## config.mk

```make
export PLATFORM = asap7
export DESIGN_NAME = m_rf_mp_flat
export DESIGN_NICKNAME = d
export VERILOG_FILES = /design/src/rtl/m_rf_mp_if.sv /design/src/rtl/m_rf_mp.sv /design/src/flat_wrapper.sv
export SDC_FILE = /design/constraint.sdc
export NUM_CORES = 2
export LEC_CHECK = 0
export ABC_AREA = 1
export ABC_CLOCK_PERIOD_IN_PS = 740
export BUFFER_PORTS_ARGS = -buffer_cell BUFx3_ASAP7_75t_R
export CORE_ASPECT_RATIO = 1.25
export CORE_MARGIN = 1
export CORE_UTILIZATION = 35
export CORNER = WC
export DETAILED_ROUTE_END_ITERATION = 10
export PLACE_DENSITY_LB_ADDON = 0.15
export SYNTH_ARGS = -nofsm -noshare
export SYNTH_HDL_FRONTEND = slang
export SYNTH_SLANG_ARGS = --single-unit
```

## constraint.sdc

```tcl
# times in ps, capacitances in fF
create_clock -name w_clk -period 740 [get_ports w_clk]
set_input_delay 37 -clock w_clk [delete_from_list [all_inputs] [get_ports w_clk]]
set_output_delay 37 -clock w_clk [all_outputs]
set_load 2 [all_outputs]
```

## src/rtl/m_rf_mp_if.sv

```systemverilog
// Bundle for the multi-port register file: decode-side read addresses, writeback-side
// write ports and status outputs. clk/rst stay outside as plain ports.
interface m_rf_mp_if #(
  parameter int XLEN = 32,
  parameter int NREG = 32,
  parameter int NRD  = 2
);
  localparam int AW = $clog2(NREG);

  logic [NRD*AW-1:0]   w_ra;
  logic [NRD*XLEN-1:0] w_rd;
  logic                w_we0;
  logic [AW-1:0]       w_wa0;
  logic [XLEN-1:0]     w_wd0;
  logic                w_we1;
  logic [AW-1:0]       w_wa1;
  logic [XLEN-1:0]     w_wd1;
  logic                w_busy;
  logic                w_halt;
  logic [31:0]         w_wcnt;

  modport master (
    output w_ra, w_we0, w_wa0, w_wd0, w_we1, w_wa1, w_wd1,
    input  w_rd, w_busy, w_halt, w_wcnt
  );

  modport slave (
    input  w_ra, w_we0, w_wa0, w_wd0, w_we1, w_wa1, w_wd1,
    output w_rd, w_busy, w_halt, w_wcnt
  );
endinterface

```

## src/rtl/m_rf_mp.sv

```systemverilog
// Multi-port integer register file: two prioritised write ports, NRD combinational
// read ports with optional write bypass, post-reset clear engine and sticky halt flag.
module m_rf_mp #(
  parameter int XLEN     = 32,
  parameter int NREG     = 32,
  parameter int NRD      = 2,
  parameter int BYPASS   = 1,
  parameter int HALT_REG = 30
) (
  input  logic       w_clk,
  input  logic       w_rst,
  m_rf_mp_if.slave   bus
);
  localparam int AW = $clog2(NREG);

  typedef enum logic {CLR, RUN} state_t;

  state_t              state;
  logic                busy;
  logic                halt;
  logic [AW-1:0]       cnt;
  logic [31:0]         wcnt;
  logic [XLEN-1:0]     mem [NREG];

  logic                cmt0;
  logic                cmt1;
  logic [1:0]          ncmt;
  logic                halt_hit;
  logic [AW-1:0]       ra_k;
  logic [NRD*XLEN-1:0] rd_all;

  // x0 is hardwired to zero, so writes to it never commit.
  assign cmt0 = ~busy & bus.w_we0 & (bus.w_wa0 != '0);
  assign cmt1 = ~busy & bus.w_we1 & (bus.w_wa1 != '0);
  assign ncmt = {1'b0, cmt0} + {1'b0, cmt1};

  assign halt_hit = (HALT_REG != 0) &&
                    ((cmt0 && (int'(bus.w_wa0) == HALT_REG)) ||
                     (cmt1 && (int'(bus.w_wa1) == HALT_REG)));

  always_ff @(posedge w_clk) begin
    if (w_rst) begin
      state <= CLR;
      busy  <= 1'b1;
      cnt   <= '0;
      halt  <= 1'b0;
      wcnt  <= '0;
    end else begin
      case (state)
        CLR: begin
          cnt <= cnt + AW'(1);
          if (cnt == AW'(NREG - 1)) begin
            state <= RUN;
            busy  <= 1'b0;
          end
        end
        RUN: begin
          wcnt <= wcnt + 32'(ncmt);
          if (halt_hit) halt <= 1'b1;
        end
        default: begin
          state <= CLR;
          busy  <= 1'b1;
          cnt   <= '0;
        end
      endcase
    end
  end

  // Port 1 is written last so it wins a same-address collision.
  always_ff @(posedge w_clk) begin
    if (!w_rst) begin
      if (busy) begin
        mem[cnt] <= '0;
      end else begin
        if (cmt0) mem[bus.w_wa0] <= bus.w_wd0;
        if (cmt1) mem[bus.w_wa1] <= bus.w_wd1;
      end
    end
  end

  always_comb begin
    rd_all = '0;
    ra_k   = '0;
    for (int k = 0; k < NRD; k++) begin
      ra_k = bus.w_ra[k*AW +: AW];
      if (busy || ra_k == '0)
        rd_all[k*XLEN +: XLEN] = '0;
      else if ((BYPASS != 0) && cmt1 && (bus.w_wa1 == ra_k))
        rd_all[k*XLEN +: XLEN] = bus.w_wd1;
      else if ((BYPASS != 0) && cmt0 && (bus.w_wa0 == ra_k))
        rd_all[k*XLEN +: XLEN] = bus.w_wd0;
      else
        rd_all[k*XLEN +: XLEN] = mem[ra_k];
    end
  end

  assign bus.w_rd   = rd_all;
  assign bus.w_busy = busy;
  assign bus.w_halt = halt;
  assign bus.w_wcnt = wcnt;
endmodule

```

## src/flat_wrapper.sv

```systemverilog
// flat-port wrapper written by rule: the top's interface ports become plain ports
module m_rf_mp_flat 
#(
  parameter int XLEN     = 32,
  parameter int NREG     = 32,
  parameter int NRD      = 2,
  parameter int BYPASS   = 1,
  parameter int HALT_REG = 30
)
  (w_clk, w_rst, bus_w_ra, bus_w_we0, bus_w_wa0, bus_w_wd0, bus_w_we1, bus_w_wa1, bus_w_wd1, bus_w_rd, bus_w_busy, bus_w_halt, bus_w_wcnt);
  m_rf_mp_if #(.XLEN(XLEN), .NREG(NREG), .NRD(NRD)) bus_i ();
  input  logic w_clk;
  input  logic w_rst;
  input wire logic [$bits(bus_i.w_ra)-1:0] bus_w_ra;
  input wire logic [$bits(bus_i.w_we0)-1:0] bus_w_we0;
  input wire logic [$bits(bus_i.w_wa0)-1:0] bus_w_wa0;
  input wire logic [$bits(bus_i.w_wd0)-1:0] bus_w_wd0;
  input wire logic [$bits(bus_i.w_we1)-1:0] bus_w_we1;
  input wire logic [$bits(bus_i.w_wa1)-1:0] bus_w_wa1;
  input wire logic [$bits(bus_i.w_wd1)-1:0] bus_w_wd1;
  output wire logic [$bits(bus_i.w_rd)-1:0] bus_w_rd;
  output wire logic [$bits(bus_i.w_busy)-1:0] bus_w_busy;
  output wire logic [$bits(bus_i.w_halt)-1:0] bus_w_halt;
  output wire logic [$bits(bus_i.w_wcnt)-1:0] bus_w_wcnt;
  assign bus_i.w_ra = bus_w_ra;
  assign bus_i.w_we0 = bus_w_we0;
  assign bus_i.w_wa0 = bus_w_wa0;
  assign bus_i.w_wd0 = bus_w_wd0;
  assign bus_i.w_we1 = bus_w_we1;
  assign bus_i.w_wa1 = bus_w_wa1;
  assign bus_i.w_wd1 = bus_w_wd1;
  assign bus_w_rd = bus_i.w_rd;
  assign bus_w_busy = bus_i.w_busy;
  assign bus_w_halt = bus_i.w_halt;
  assign bus_w_wcnt = bus_i.w_wcnt;
  m_rf_mp #(.XLEN(XLEN), .NREG(NREG), .NRD(NRD), .BYPASS(BYPASS), .HALT_REG(HALT_REG)) u_core (.w_clk(w_clk), .w_rst(w_rst), .bus(bus_i));
endmodule
```

=== Word-level counts from Yosys, hierarchy flattened ===
Memories as Yosys holds them, arrays and structs flattened.
Cells that the tools add are included.

* Add/subtract/negate cells: 3
* Multipliers: 0
* Div/mod/pow operators: 0
* Order comparisons: 0
* Equality and inequality tests: 7
* Shift-type cells: 0
* Mux-type cells: 22
* Bitwise operators: 6
* Reductions and logical operators: 16

{| class="wikitable"
|+ Operators with widths
! kind !! number
|-
| 32-bit two-way mux || 7
|-
| 32-bit by 2-bit adder with 32-bit output || 1
|-
| 32-bit OR reduction || 1
|-
| 5-bit == test || 4
|-
| 1-bit two-way mux || 14
|-
| 5-bit by 2-bit == test with 1-bit output, second input constant || 2
|-
| 5-bit logical NOT || 2
|-
| 5-bit nonzero test || 2
|-
| 1-bit logical AND || 6
|-
| 5-bit by 1-bit adder with 5-bit output, second input constant || 1
|-
| 5-bit == test, second input constant || 1
|-
| 5-bit two-way mux || 1
|-
| 1-bit bitwise AND || 4
|-
| 2-bit AND reduction || 2
|-
| 1-bit logical OR || 3
|-
| 1-bit by 1-bit adder with 2-bit output || 1
|-
| 1-bit NOT || 2
|}

* Register bits after elaboration: 40
* Latch bits: 0
* Bits in writable memories: 1,024
* ROM bits: 0
* Input port bits: 88
* Output and inout port bits: 98
* Logic and storage cells: 60
* Memories: 1

{| class="wikitable"
|+ Memories
! name !! words !! width !! rd ports !! clocked after memory_dff !! write ports !! RTL line !! RTL
|-
| u_core.mem || 32 || 32 || 2 || 0 || 2 || m_rf_mp.sv:23 || <nowiki>logic [XLEN-1:0] mem [NREG];</nowiki>
|}

=== Longest topological paths before layout ===
* Depth in word-level cells: 9
* Mapped depth: 16
* Gate-level depth less buffers: 14

=== Worst setup path before layout ===
No wires, ideal clock.

* Path type: register to register
* Start point: register u_core.busy, in the netlist u_core.bus.w_busy
* End point: register u_core.wcnt[26], in the netlist u_core.bus.w_wcnt[26]
* Setup time: 30.0 ps
* Arrival: 635.7 ps
* Data required time: 710.0 ps
* Path slack: 74.4 ps
* Cell stages (with the launch flop): 16
* Buffers on the path: 2
* Period minus slack after synthesis: 665.6 ps
* Path through: DFFHQNx1 AND2x2 INVx1 AOI21x1 BUFx2 FAx1 NOR2x1 NAND2x1 NOR2x1 AND4x1 BUFx2 NAND2x1 INVx1 NAND2x1 OR2x2 AOI21x1

* Word-level cells in the longest chain between the ends: 5
* Elaborated cells between the ends (all ways): 7
* Those cells by class: 2 x add/sub; 5 x bitwise

{| class="wikitable"
|+ RTL lines
! element !! RTL line !! RTL
|-
| from (decl) || m_rf_mp.sv:19 || <nowiki>logic busy;</nowiki>
|-
| from (signal assigned) || m_rf_mp.sv:44 || <nowiki>busy <= 1'b1;</nowiki>
|-
| from (signal assigned) || m_rf_mp.sv:54 || <nowiki>busy <= 1'b0;</nowiki>
|-
| from (signal assigned) || m_rf_mp.sv:63 || <nowiki>busy <= 1'b1;</nowiki>
|-
| 1-bit NOT * || m_rf_mp.sv:33, m_rf_mp.sv:34 ||
|-
| 1-bit bitwise AND (on tied branches) (2 in series) || m_rf_mp.sv:33, m_rf_mp.sv:34 ||
|-
| 1-bit by 1-bit adder with 2-bit output * || m_rf_mp.sv:35 || <nowiki>assign ncmt = {1'b0, cmt0} + {1'b0, cmt1};</nowiki>
|-
| 32-bit by 2-bit adder with 32-bit output * || m_rf_mp.sv:58 || <nowiki>wcnt <= wcnt + 32'(ncmt);</nowiki>
|-
| to (signal assigned) || m_rf_mp.sv:58 ||
|-
| to (decl) || m_rf_mp.sv:22 || <nowiki>logic [31:0] wcnt;</nowiki>
|}

Mark *: on every way between the ends. The rest lies on a longest branch, timed or not.
A chain may end at the register's enable or synchronous reset.

==> reports/results.tsv <==
stage	metric	value	unit
layout	finalNonFillerCells	13840	
worst_setup_path	crit_start	u_core.bus.w_busy	
worst_hold_path	min-delay-path-class	in2reg	
drt	routedWlPerCell	4.327	um
drt	drcViolationCount	0	
clocking	cts-buffers-inserted	77	
grt	grtUsagem2	34.29	%
status	outcome	finished clean	
worst_setup_path	endpoint_kind	register	
worst_hold_path	hold_depth	6	
placement	hpwl	40790	um
layout	final_cell_mix	NAND2x1, AO21x1, AOI21x1	
layout	final_util	36.86	%
synth	syn_area_per_cell	0.1098	um2
floorplanning	dieArea	0.004391	mm2
worst_setup_path	path_class	reg2reg	
floorplanning	start_util	35.18	%
sta	fin_crit_sh	99.68	%
sta	worst_pin_slew	316.1	ps
drt	route.vias.total	122000	
flow_run	max_cap_viol_count	0	
clocking	clkLatencyLatePin	164	ps
clocking	clock_path_buffers	4	
clocking	cts_tree	done	
clocking	h-tree-depth	3	
synth	yosysWarningCount	1	
worst_setup_path	cp_top_family	simple AND/OR/NAND/NOR gates	
floorplanning	core_area	0.004107	mm2
sta	slew_headroom	1.219	%
drt	routed_via_density	8.816	
synth	synth-seq-cells	1064	
floorplanning	die_width	59.47	um
worst_setup_path	r2r-start	u_core.bus.w_busy	
power	peakVddDrop	1.880	mV
synth	ys_seq_area_share	21.47	%
worst_setup_path	r2r_cells	11	
grt	use_m4	6.340	%
worst_setup_path	cp-start-kind	register	
clocking	cts_sinks	1064	
floorplanning	num_io_pins	186	
worst_setup_path	r2r_slack	2	ps
placement	gp_congestion	0.6198	
worst_setup_path	path_cells	AND2x2 -> INVx1 -> AOI21x1 -> BUFx2 -> BUFx6f -> AND3x1 -> BUFx6f -> AOI21x1 -> NOR2x1 -> NAND2x1 -> NAND2x1	
sta	setup_ws	2.398	ps
worst_setup_path	crit_path_max_fanout	28	
sta	fin_skew	17.51	ps
placement	portBuffers	185	
sta	slew_viol_final	0	
grt	grt_pass1_vias	100900	
sta	fin_crit	737.6	ps
drt	wl_m4	7814	um
power	power_density	2328	mW/mm2
worst_setup_path	cp_slowest_stage_delay	172	ps
worst_setup_path	rr_endpoint	u_core.mem[11][4]	
worst_hold_path	hold_path_end	u_core.mem[17][3]	
power	finalPower	0.003524	W
synth	synth_ff_type	DFFHQNx1	
worst_setup_path	crit_required	874	ps
worst_setup_path	crit_buf_inv	4	
clocking	clk_transition_reported_paths	23	ps
worst_setup_path	slowest_stage	AND3x1	
synth	async_flop_share	0	%
layout	final_nets	13080	
sta	rsz0062_at_grt	yes	
grt	gr-max-usage-layer	M2	
drt	routed_wl	59870	um
worst_hold_path	holdCritStartpoint	bus_w_wd1[3]	
layout	final_common_cell	NAND2x1	
grt	track_usage	15.71	%
synth	syn_inst	13170	
drt	wl_m2	21200	um
grt	grt_max_degree	60	
layout	drive_gt1_share	12.19	%
sta	finalSetupViolCount	0	
worst_setup_path	cp.depth	11	
synth	synth_area	0.001445	mm2
placement	place_inst	13630	
power	leakagePower	18930	nW
drt	routed-wl-m3	29200	um
layout	n_antenna_cell	0	
floorplanning	die_h	73.84	um
drt	ant_nets	0	
clocking	root_buffer	BUFx16f	
sta	hold_viol_final	0	
drt	dr.pass1.iters	5	
drt	drt_iter0_markers	1693	
floorplanning	fp-row-count	265	
layout	num-fill-cells	20510	
worst_setup_path	cp.arrival	872	ps
grt	grt_pass1_wl	78940	um
synth	ys_types	29	
placement	post-place-ws	25.83	ps
layout	area_growth	4.763	%
synth	syn_nets	13250	
grt	use_m3	32.77	%
sta	fmax	1356	MHz
grt	overflow	0	
==> Yosys cell counts (2+ instances only) <==
master	count	area (um2)
NAND3x1	77	12.35
DFFHQNx1	1064	310.3
NOR2x1	1182	103.4
OR4x1	3	0.3062
AOI211x1	9	1.575
OAI21x1	464	54.12
OR2x2	2	0.1750
AO21x1	1649	144.3
OR3x1	16	1.400
NAND2x1	3443	301.2
AOI21x1	1415	165.0
BUFx6f	48	6.998
NOR3x1	932	149.5
AND4x1	12	1.225
BUFx4f	32	3.732
BUFx4	14	1.429
BUFx2	948	69.11
INVx2	2	0.1166
BUFx3	265	23.18
XNOR2x2	20	3.208
AND3x1	67	5.861
AND2x2	8	0.6998
INVx1	1149	50.26
OA21x2	333	33.99
NAND2x2	7	1.021
==> kinds of logic after synthesis <==
kind of cell / Yosys count / synth area share [%]
xor+xnor: 20 / 0.2220
flops: 1064 / 21.47
buf+inv: 2460 / 10.73
simple gates: 5750 / 39.95
fa+ha+maj: 1 / 0.01413
compound gates: 3870 / 27.61
==> worst max-delay path by stage <==
stage,end,slack [ps]
after floorplan,u_core.bus.w_wcnt[26],74
after global placement,u_core.mem[4][20],29
after detailed placement,u_core.mem[26][2],26
after CTS,bus_w_rd[7],-7
after global routing,bus_w_rd[41],-3
final,u_core.mem[11][4],2
==> where the power goes <==
part / total, W / internal [W] / switching, W / leakage, nW
clock: 0.00157 / 0.000993 / 0.000579 / 941
combinational: 0.000603 / 0.000177 / 0.000410 / 15300
sequential: 0.00135 / 0.00134 / 0.00000105 / 2660
==> layer usage <==
| metal | up-vias | share of wire [%] |
|---|---|---|
| M7 | - | 0.012 |
| M6 | 2 | 0.078 |
| M5 | 24 | 2.7 |
| M4 | 824 | 13 |
| M3 | 9226 | 49 |
| M2 | 70170 | 35 |
| M1 | 41730 | - |
==> sequential cells by signal (all words and copies together), names as in the netlist <==
name               count
u_core.cnt             5
u_core.bus.w_halt      1
u_core.mem          1024
u_core.state           1
u_core.bus.w_wcnt     32
u_core.bus.w_busy      1
==> stage by stage <==
| stage | cell area (um2) | TNS [ps] | hold WS, ps |
|---|---|---|---|
| after floorplan | 1445 | 0 | 74.17 |
| after global placement | 1463 | 0 | 75.92 |
| after detailed placement | 1463 | 0 | 77.83 |
| after CTS | 1513 | -17.30 | 0.8504 |
| after global routing | 1514 | -6.771 | 3.630 |
| final | 1514 | 0 | 13.71 |
==> final cells by class <==
class                      count  area [um2]  share of cell area (%)
tap                          797       23.24                   1.535
sequential                  1064       310.3                   20.50
multi-input combinational   9641       980.7                   64.79
timing repair buffer        1051       105.5                   6.970
clock inverter                13       1.414                 0.09343
clock buffer                 118       41.54                   2.744
inverter                    1152       51.06                   3.373
==> worst reg2reg max path: cells and delay by family (launching register included) <==
family / cells / stage delay (ps)
AND/OR/NAND/NOR: 5 / 361
buffers and inverters: 4 / 204
flip-flops: 1 / 80
AO/OA/AOI/OAI: 2 / 62
==> what timing repair did <==
| item | in CTS | in global routing |
|---|---|---|
| hold buffers | 72 | 0 |
| pin swaps | 6 | 1 |
| setup buffers | 6 | 2 |
| endpoints found under the setup margin | 64 | 59 |
| hold endpoints to repair | 407 | 0 |
| resized for setup | 42 | 3 |
(Power assumes the default switching activity.)
